==> src/rtl/demux1in2_buf.sv <==
// 1-to-2 demux with a 2-entry FIFO per output; o_datN is registered, 1 cycle after accept.
// o_ready follows only the fullness of the FIFO i_control selects; a full FIFO stalls only its own route.

`ifndef MUX2IN1_WIDTH
`define MUX2IN1_WIDTH 8
`endif

module demux1in2_fifo2 #(
  parameter int WIDTH = `MUX2IN1_WIDTH
) (
  input  logic             clk,
  input  logic             rst_n,
  input  logic             push,
  input  logic [WIDTH-1:0] wr_dat,
  input  logic             pop_rdy,
  output logic [WIDTH-1:0] rd_dat,
  output logic             vld,
  output logic             full
);

  logic [1:0]       level;
  logic [WIDTH-1:0] head;
  logic [WIDTH-1:0] tail;
  logic             push_ok;
  logic             pop_ok;

  assign vld     = (level != 2'd0);
  assign full    = (level == 2'd2);
  assign rd_dat  = head;
  assign push_ok = push && !full;
  assign pop_ok  = vld && pop_rdy;

  // Shift-style storage keeps the head word in a dedicated register.
  always_ff @(posedge clk or negedge rst_n) begin
    if (!rst_n) begin
      level <= 2'd0;
      head  <= '0;
      tail  <= '0;
    end else begin
      case ({push_ok, pop_ok})
        2'b10: begin
          if (level == 2'd0) head <= wr_dat;
          else               tail <= wr_dat;
          level <= level + 2'd1;
        end
        2'b01: begin
          head  <= tail;
          level <= level - 2'd1;
        end
        2'b11: begin
          // Only reachable at level 1: the new word replaces the departing head.
          head <= wr_dat;
        end
        default: ;
      endcase
    end
  end

endmodule

module demux1in2_buf #(
  parameter int WIDTH = `MUX2IN1_WIDTH
) (
  input  logic             i_clk,
  input  logic             i_rst_n,
  input  logic [WIDTH-1:0] i_dat,
  input  logic             i_valid,
  input  logic             i_control,
  output logic             o_ready,
  output logic [WIDTH-1:0] o_dat0,
  output logic [WIDTH-1:0] o_dat1,
  output logic             o_valid0,
  output logic             o_valid1,
  input  logic             i_ready0,
  input  logic             i_ready1,
  output logic [7:0]       o_cnt0,
  output logic [7:0]       o_cnt1
);

  logic full0;
  logic full1;
  logic accept;
  logic push0;
  logic push1;

  assign o_ready = i_control ? !full1 : !full0;
  assign accept  = i_valid && o_ready;
  assign push0   = accept && !i_control;
  assign push1   = accept && i_control;

  demux1in2_fifo2 #(.WIDTH(WIDTH)) u_fifo0 (
    .clk     (i_clk),
    .rst_n   (i_rst_n),
    .push    (push0),
    .wr_dat  (i_dat),
    .pop_rdy (i_ready0),
    .rd_dat  (o_dat0),
    .vld     (o_valid0),
    .full    (full0)
  );

  demux1in2_fifo2 #(.WIDTH(WIDTH)) u_fifo1 (
    .clk     (i_clk),
    .rst_n   (i_rst_n),
    .push    (push1),
    .wr_dat  (i_dat),
    .pop_rdy (i_ready1),
    .rd_dat  (o_dat1),
    .vld     (o_valid1),
    .full    (full1)
  );

  always_ff @(posedge i_clk or negedge i_rst_n) begin
    if (!i_rst_n) begin
      o_cnt0 <= 8'd0;
      o_cnt1 <= 8'd0;
    end else begin
      if (push0) o_cnt0 <= o_cnt0 + 8'd1;
      if (push1) o_cnt1 <= o_cnt1 + 8'd1;
    end
  end

endmodule

==> config.mk <==
export PLATFORM = asap7
export DESIGN_NAME = demux1in2_buf
export DESIGN_NICKNAME = d
export VERILOG_FILES = /design/src/rtl/demux1in2_buf.sv
export SDC_FILE = /design/constraint.sdc
export NUM_CORES = 1
export LEC_CHECK = 0
export BUFFER_PORTS_ARGS = -buffer_cell BUFx2_ASAP7_75t_R
export CAP_MARGIN = 5
export CORE_MARGIN = 1.2
export CORE_UTILIZATION = 50
export CORNER = TC
export CTS_CLUSTER_DIAMETER = 30
export CTS_CLUSTER_SIZE = 10
export DETAILED_ROUTE_END_ITERATION = 16
export PLACE_DENSITY = 0.73
export SLEW_MARGIN = 20
export SYNTH_ARGS = -nofsm -noshare
export SYNTH_HDL_FRONTEND = slang
export SYNTH_SLANG_ARGS = --single-unit
==> constraint.sdc <==
# times in ps, capacitances in fF
create_clock -name i_clk -period 270 [get_ports i_clk]
set_clock_uncertainty 5 [all_clocks]
set_input_delay 54 -clock i_clk [delete_from_list [all_inputs] [get_ports i_clk]]
set_output_delay 54 -clock i_clk [all_outputs]
set_load 0.5 [all_outputs]
==> run metrics, run 1 <==
status=finished, final reports clean; post-synthesis xor/xnor area fraction=0.06652; Area Growth Syn to Fin=21.14%; antenna-violating nets left=0; final hold vios=0; max_cap viols=0; sequential fraction of the synthesis area=0.5024; period utilisation layout=0.9836; CTS tree=built; Hold/Removal Path Class=in2reg; Final Power=1.074 mW; Psw=0.3692 mW; DRT iter0 DRCs=112; Ys Warns=1; CP startpoint=u_fifo0.level[0]$_DFFE_PN0P_; Detail Placement HPWL=499.2 µm; worst slew pin tran=100.3 ps; total gr overflow=0; crit path kind=reg2out; Clk pwr share=0.105; share of cells above drive strength 1=0.3361; Initial Utilization=0.5159; Crit path depth=4; Num CTS Buffers=5; worst-skew pair later-pin latency=59 ps; global-route wire length before repair=1146 µm; clk sinks=52; min cycle time layout=265.6 ps; DIE WIDTH=11.26 µm; reg2reg start=u_fifo1.level[1]$_DFFE_PN0P_; via count of the first global-routing pass=2496; wirelength, routed=685 µm; r2r setup slk=13 ps; CP delay by family, top=flip-flops; number of detailed-route iterations in the first pass=3; Reg2Reg Depth=5; max incr delay on CP=73 ps; Compound-Gate Fraction of Synth Area=0.1795; slowest library cell on the worst path=DFFASRHQNx1; Final setup viols=0; RSZ-0062 raised after global routing=true; synth unique cells=28; die area=126.7 µm²; DR vias=2624; GRT Util Overall=0.06955; hold depth=2; non-filler cells, final=430; I/O Pins=49; DR vias/cell=6.102; largest family of logic cells by synthesized area=compound AO/OA/AOI/OAI gates; combinational power share=0.450; Power Density=22600 nW/µm²; Synth Instances=259; routability congestion estimate=0.5310; DRC Markers=0; Startpoint Class=flop; Rows=32; max frequency=3765 MHz; Die Height=11.26 µm; Mean Syn Cell Area=0.1515 µm²; H-tree depth=2; Seq pwr share=0.445; CP endpoint kind=primary output; Cell Area, Synth=39.24 µm²; crit path DAT=207 ps; Simple-Gate Fraction of Synth Area=0.1624; Setup TNS=0 ps; CORE AREA=76.05 µm²; R2R Path End=u_fifo1.rd_dat[4]$_DFFE_PN0P_; maximum fanout along the worst path=2; Nets=380; Buf+Inv Stages, Crit Path=2; crit path cell chain=INVx2, OR3x1, AND2x2, BUFx3; hold endpoint=u_fifo1.tail[1]$_DFFE_PN0P_; I/O Buffers=48; post-DR wirelength/cell=1.593 µm; Synth Register Bits=52; Worst VDD drop=0.005733 V; largest net degree at the start of global routing=32; Adder-Cell Fraction of Synth Area=0; Inst Count DP=414; internal power=0.7051 mW; Switching Share=0.3437; Slew Limit Headroom=0.6866; Root Buffer=BUFx2; CP required=211 ps; hold path startpoint=i_dat[1]; clock-pin slew on the worst setup and hold paths=46 ps; Max clock buf depth=2; Final Max Slew Viols=0; Diodes inserted=0; static leakage=28.87 nW; fin util=0.6250
==> synth_stat cells (all sizes together) <==
master,number,share of area
NAND2,30,0.073
OR3,10,0.022
AND2,5,0.011
OR2,1,0.0022
AOI21,1,0.0030
OA21,17,0.044
INV,47,0.052
DFFASRHQN,52,0.50
OAI22,8,0.030
NOR2,9,0.020
OR4,9,0.024
AO21,10,0.022
OAI21,6,0.018
OR5,1,0.0030
AND4,1,0.0026
TIEHI,1,0.0011
AND3,2,0.0045
XNOR2,16,0.067
BUF,14,0.036
AO22,8,0.027
OA211,10,0.030
AO211,1,0.0059
==> worst max-delay path by stage <==
| stage | slack, ps | endpoint |
|---|---|---|
| floorplan | 29 | u_fifo0.level[1]$_DFFE_PN0P_ |
| global placement | 22 | o_cnt1[7]$_DFFE_PN0P_ |
| detailed placement | 18 | o_cnt1[7]$_DFFE_PN0P_ |
| CTS | 0.2 | o_ready |
| global route | -3 | o_ready |
| finish | 4 | o_ready |
==> timing repair <==
action,4_1_cts,5_1_grt
endpoints found under the setup margin,2,2
setup buffers,6,2
hold buffers,1,0
endpoints found under the hold margin,21,0
resized for setup,1,1
==> flip-flops by register name, summed over array words and instances, names as in the netlist <==
| register | flops |
|---|---|
| u_fifo0.rd_dat | 8 |
| u_fifo0.level | 2 |
| o_cnt1 | 8 |
| u_fifo1.tail | 8 |
| o_cnt0 | 8 |
| u_fifo1.rd_dat | 8 |
| u_fifo1.level | 2 |
| u_fifo0.tail | 8 |
==> routing by layer <==
layer	track usage	vias up	wire length, µm
M1	-	995	-
M2	0.1564	1450	259
M3	0.1318	143	321
M4	0.02376	36	63
M5	0.03094	0	41
M6	0	0	0
M7	0	-	0
==> cell type report <==
type                    instances  area [µm²]
tie cells                      52       2.274
clock buffers                   7      0.7144
fillers                       434       28.52
multi-input cells             145       16.02
inverters                      47       2.070
repair buffers                 63       4.870
flip-flops and latches         52       19.71
well taps                      64       1.866
==> through the flow <==
step / area, µm² / hold WS, ps / setup WS, ps
detailed placement: 46.01 / 52.72 / 18.00
global placement: 46.01 / 52.10 / 22.35
finish: 47.53 / 9.759 / 4.427
global route: 47.53 / 6.124 / -3.010
CTS: 47.34 / 9.107 / 0.1540
floorplan: 41.47 / 27.84 / 29.04
==> cell families after synthesis <==
family / count (synthesis)
compound gates: 61
xor+xnor: 16
buf+inv: 61
flops: 52
other cells: 1
simple gates: 68
==> worst reg2reg max path: stages, from the launching register on <==
cell         delay, ps
DFFASRHQNx1         71
BUFx3               29
INVx1               10
AO21x1              49
OR2x2               47
OA211x2             32
==> cell usage in the layout (no fill, tap or decap), types with 4 or more instances in the layout <==
master / n
BUFx3: 14
OA21x2: 17
OR3x1: 10
NAND2x1: 26
OAI22x1: 8
NOR2x1: 9
OA211x2: 10
INVx1: 46
OAI21x1: 6
AO22x1: 8
OR4x1: 8
BUFx2: 53
XNOR2x2: 13
DFFASRHQNx1: 52
NAND2x2: 4
AND2x2: 5
TIEHIx1: 52
AO21x1: 10
==> power groups by stage <==
stage	combinational, mW	sequential, mW	clock [mW]
after CTS	0.481	0.478	0.114
after global placement	0.444	0.497	0
final	0.484	0.478	0.113
after detailed placement	0.450	0.499	0
after global routing	0.515	0.486	0.119
after floorplan	0.354	0.478	0
No activity file was read; power rests on OpenSTA's default activity.
==> run 2: changes to the inputs <==
CTS_BUF_LIST = BUFx8_ASAP7_75t_R   (was default)
==> run metrics, run 2 (synthesis results as in run 1) <==
status=finished, final reports clean; Startpoint Class=flop; Area Growth Syn to Fin=20.88%; Worst Setup EP=o_ready; static leakage=28.83 nW; Num CTS Buffers=5; routing usage on M4=0.02569; min cycle time layout=265.8 ps; M2 Use GR=0.1567; post-DR wirelength/cell=1.582 µm; wirelength, routed=669 µm; Hold/Removal Path Class=in2async; reg2reg start=u_fifo1.level[1]$_DFFE_PN0P_; maximum fanout along the worst path=6; largest net degree at the start of global routing=32; CORE AREA=76.05 µm²; via count of the first global-routing pass=2483; Power Density=23300 nW/µm²; Max clock buf depth=2; M3 GRT Util=0.1276; I/O Buffers=48; Root Buffer=BUFx8; period utilisation layout=0.9844; total gr overflow=0; pre-CTS setup slack=18.00 ps; DRT iter0 DRCs=136; die area=126.7 µm²; Worst VDD drop=0.004819 V; I/O Pins=49; share of cells above drive strength 1=0.3203; antenna-violating nets left=0; Inst Count DP=414; H-tree depth=2; Slew Limit Headroom=0.6823; crit path DAT=207 ps; Detail Placement HPWL=499.2 µm; most frequent cells in the layout=52 x DFFASRHQNx1, 52 x TIEHIx1, 47 x INVx1, 47 x BUFx2, 26 x NAND2x1; DRC Markers=0; Die Height=11.26 µm; crit path kind=reg2out; max_cap viols=0; worst-skew pair later-pin latency=48 ps; r2r setup slk=18 ps; DIE WIDTH=11.26 µm; DR vias/cell=6.059; worst slew pin tran=101.7 ps; DR vias=2563; final hold vios=0; R2R Path End=u_fifo1.rd_dat[4]$_DFFE_PN0P_; final worst slack=4.213 ps; RSZ-0062 raised after global routing=true; Setup TNS=0 ps; GRT Util Overall=0.06898; Reg2Reg Depth=4; CTS tree=built; Diodes inserted=0; Initial Utilization=0.5159; CP required=211 ps; global-route wire length before repair=1134 µm; Hold Worst Slack=10.19 ps; Final setup viols=0; non-filler cells, final=423; GR peak layer=M2; CP endpoint kind=primary output; Rows=32; Nets=373; clock-pin slew on the worst setup and hold paths=18 ps; max frequency=3762 MHz; routability congestion estimate=0.5310; Final Max Slew Viols=0; CP startpoint=u_fifo0.level[1]$_DFFE_PN0P_; number of detailed-route iterations in the first pass=3; clk sinks=52
-- run 2: changes by cell type in the layout (fill, tap and decap cells not counted), sizes merged --
cell and change:
BUF -7
-- run 2: what timing repair did --
item                       in CTS  in global routing
resized for setup               0                  1
pin swaps                       0                  0
hold buffers                    0                  0
setup endpoints to repair       1                  1
setup buffers                   2                  0
-- run 2: where the power goes --
group          internal (mW)  leakage [nW]  switching (mW)
sequential             0.389          9.20          0.0951
combinational          0.262          18.0           0.200
clock                 0.0881          1.67          0.0704
total                  0.740          28.8           0.365
-- run 2: area by class of cell --
class / count / area, µm²
Clock buffer: 7 / 1.225
Fill cell: 425 / 28.62
Inverter: 47 / 2.056
Multi-Input combinational cell: 145 / 16.02
Sequential cell: 52 / 19.71
Tap cell: 64 / 1.866
Tie cell: 52 / 2.274
Timing Repair Buffer: 56 / 4.272
-- run 2: worst min path at each step --
stage / startpoint / slack [ps] / cells after the start / endpoint
global placement: u_fifo0.rd_dat[0]$_DFFE_PN0P_ / 52 / 1 / u_fifo0.rd_dat[0]$_DFFE_PN0P_
global route: i_rst_n / 12 / 1 / u_fifo0.rd_dat[0]$_DFFE_PN0P_
CTS: i_rst_n / 13 / 1 / u_fifo0.rd_dat[0]$_DFFE_PN0P_
finish: i_rst_n / 10 / 1 / u_fifo0.rd_dat[0]$_DFFE_PN0P_
detailed placement: u_fifo0.rd_dat[0]$_DFFE_PN0P_ / 53 / 1 / u_fifo0.rd_dat[0]$_DFFE_PN0P_
floorplan: i_rst_n / 28 / 0 / o_cnt0[0]$_DFFE_PN0P_
-- run 2: routing by layer --
| layer | vias to the layer above | routed length [µm] |
|---|---|---|
| M7 | - | 0 |
| M6 | 0 | 0 |
| M5 | 0 | 40 |
| M4 | 35 | 65 |
| M3 | 140 | 311 |
| M2 | 1407 | 253 |
| M1 | 981 | - |
-- run 2: through the flow --
stage	util	area [µm²]	total power, mW
after CTS	0.6235	47.41	1.112
after floorplan	-	41.47	0.8322
after detailed placement	0.6051	46.01	0.9491
after global routing	0.6237	47.43	1.152
final	0.6237	47.43	1.105
after global placement	0.6051	46.01	0.9406
-- run 2: worst max-delay path, stage by stage (launching register included) --
cell and delay [ps]:
DFFASRHQNx1 83, OR3x1 38, AND2x2 20, BUFx3 16
==> run 3: changes to the inputs <==
clock period = 305 ps   (was 270 ps; I/O delays follow)
==> run metrics, run 3 (synthesis results as in run 1) <==
Hold Worst Slack=18.41 ps; GRT Util Overall=0.06714; Diodes inserted=0; worst-skew pair later-pin latency=50 ps; pre-CTS setup slack=41.21 ps; CP endpoint kind=primary output; max frequency=3426 MHz; Final Max Slew Viols=0; Area Growth Syn to Fin=21.40%; M4 routed wirelength=63 µm; DR vias=2512; Num CTS Buffers=5; Root Buffer=BUFx8; Clk pwr share=0.136; WL M3=314 µm; crit path kind=reg2out; worst slew pin tran=118.6 ps; most frequent cells in the layout=52 x DFFASRHQNx1, 52 x TIEHIx1, 48 x INVx1, 48 x BUFx2, 26 x NAND2x1; DR vias/cell=5.883; Detail Placement HPWL=504.9 µm; post-DR wirelength/cell=1.548 µm; CORE AREA=76.05 µm²; Hold/Removal Path Class=in2async; maximum fanout along the worst path=5; period utilisation layout=0.9571; largest net degree at the start of global routing=31; top sig layer=M5; final hold vios=0; Die Height=11.26 µm; Nets=376; min cycle time layout=291.9 ps; via count of the first global-routing pass=2484; status=finished, final reports clean; final worst slack=13.08 ps; Psw=0.3279 mW; Power Density=20610 nW/µm²; CP required=239 ps; clk sinks=52; Switching Share=0.3341; I/O Pins=49; Slew Limit Headroom=0.6293; internal power=0.6536 mW; crit path DAT=226 ps; Initial Utilization=0.5159; clock-pin slew on the worst setup and hold paths=18 ps; RSZ-0062 raised after global routing=false; wirelength, routed=661 µm; Startpoint Class=flop; H-tree depth=2; DIE WIDTH=11.26 µm; share of cells above drive strength 1=0.3251; DRC Markers=0; Final setup viols=0; static leakage=29.07 nW; Seq pwr share=0.438; number of detailed-route iterations in the first pass=3; Hold Buf Count CTS=0; Max clock buf depth=2; Setup TNS=0 ps; M2 wire length=242 µm; I/O Buffers=48; Worst VDD drop=0.005263 V; global-route wire length before repair=1110 µm; die area=126.7 µm²; max_cap viols=0; antenna-violating nets left=0; Rows=32; combinational power share=0.425; routability congestion estimate=0.5305; CTS tree=built; DRT iter0 DRCs=46; total gr overflow=0
run 3: cell count changes in the layout (fill, tap and decap cells not counted), sizes merged:
cell | before | now
BUF | 63 | 65
INV | 47 | 49
run 3: power groups by stage:
stage | Sequential (mW) | Clock (mW) | Combinational, mW
5_1_grt | 0.438 | 0.141 | 0.444
2_1_floorplan | 0.423 | 0 | 0.314
3_3_place_gp | 0.440 | 0 | 0.391
3_5_place_dp | 0.442 | 0 | 0.396
6_report | 0.430 | 0.134 | 0.418
4_1_cts | 0.437 | 0.136 | 0.398
run 3: per-stage QoR:
step / power [mW] / utilization / cell area, µm² / cells
2_1_floorplan: 0.7367 / - / 41.47 / 310
3_3_place_gp: 0.8313 / 0.6028 / 45.84 / 412
3_5_place_dp: 0.8384 / 0.6028 / 45.84 / 412
4_1_cts: 0.9707 / 0.6183 / 47.02 / 420
5_1_grt: 1.023 / 0.6263 / 47.63 / 427
6_report: 0.9815 / 0.6263 / 47.63 / 427
run 3: worst paths after layout:
| kind | depth (start not counted) | slack, ps | to | start |
|---|---|---|---|---|
| setup / recovery | 4 | 13 | o_ready | u_fifo1.level[1]$_DFFE_PN0P_ |
| hold / removal | 1 | 18 | u_fifo0.rd_dat[0]$_DFFE_PN0P_ | i_rst_n |
| setup reg to reg | 5 | 31 | u_fifo0.level[0]$_DFFE_PN0P_ | u_fifo0.level[0]$_DFFE_PN0P_ |
| hold reg to reg | 1 | 51 | u_fifo0.rd_dat[0]$_DFFE_PN0P_ | u_fifo0.rd_dat[0]$_DFFE_PN0P_ |
| max in group asynchronous | 2 | 199 | o_cnt1[1]$_DFFE_PN0P_ | i_rst_n |
| min in group i_clk | 2 | 32 | u_fifo1.tail[4]$_DFFE_PN0P_ | i_dat[4] |
run 3: timing repair:
action                     CTS  global route
setup buffers                0             7
resized for setup            0             0
setup endpoints to repair    0             1
hold endpoints to repair     0             0
run 3: layout make-up:
| class | instances | area (µm²) |
|---|---|---|
| multi-input combinational | 145 | 16.02 |
| timing repair buffer | 59 | 4.520 |
| fill | 427 | 28.42 |
| tie | 52 | 2.274 |
| clock buffer | 6 | 1.050 |
| tap | 64 | 1.866 |
| sequential | 52 | 19.71 |
| clock inverter | 2 | 0.1312 |
| inverter | 47 | 2.056 |
run 3: per-layer routing:
metal	up-vias	GRT usage
M1	987	-
M2	1354	0.1480
M3	136	0.1310
M4	35	0.01895
M5	0	0.03227
M6	0	0
M7	-	0
run 3: worst max-delay path, cell delays in order, from the launching register on:
cell and delay (ps):
DFFASRHQNx1 77, BUFx3 33, OR3x1 29, AND2x2 20
BUFx2 18
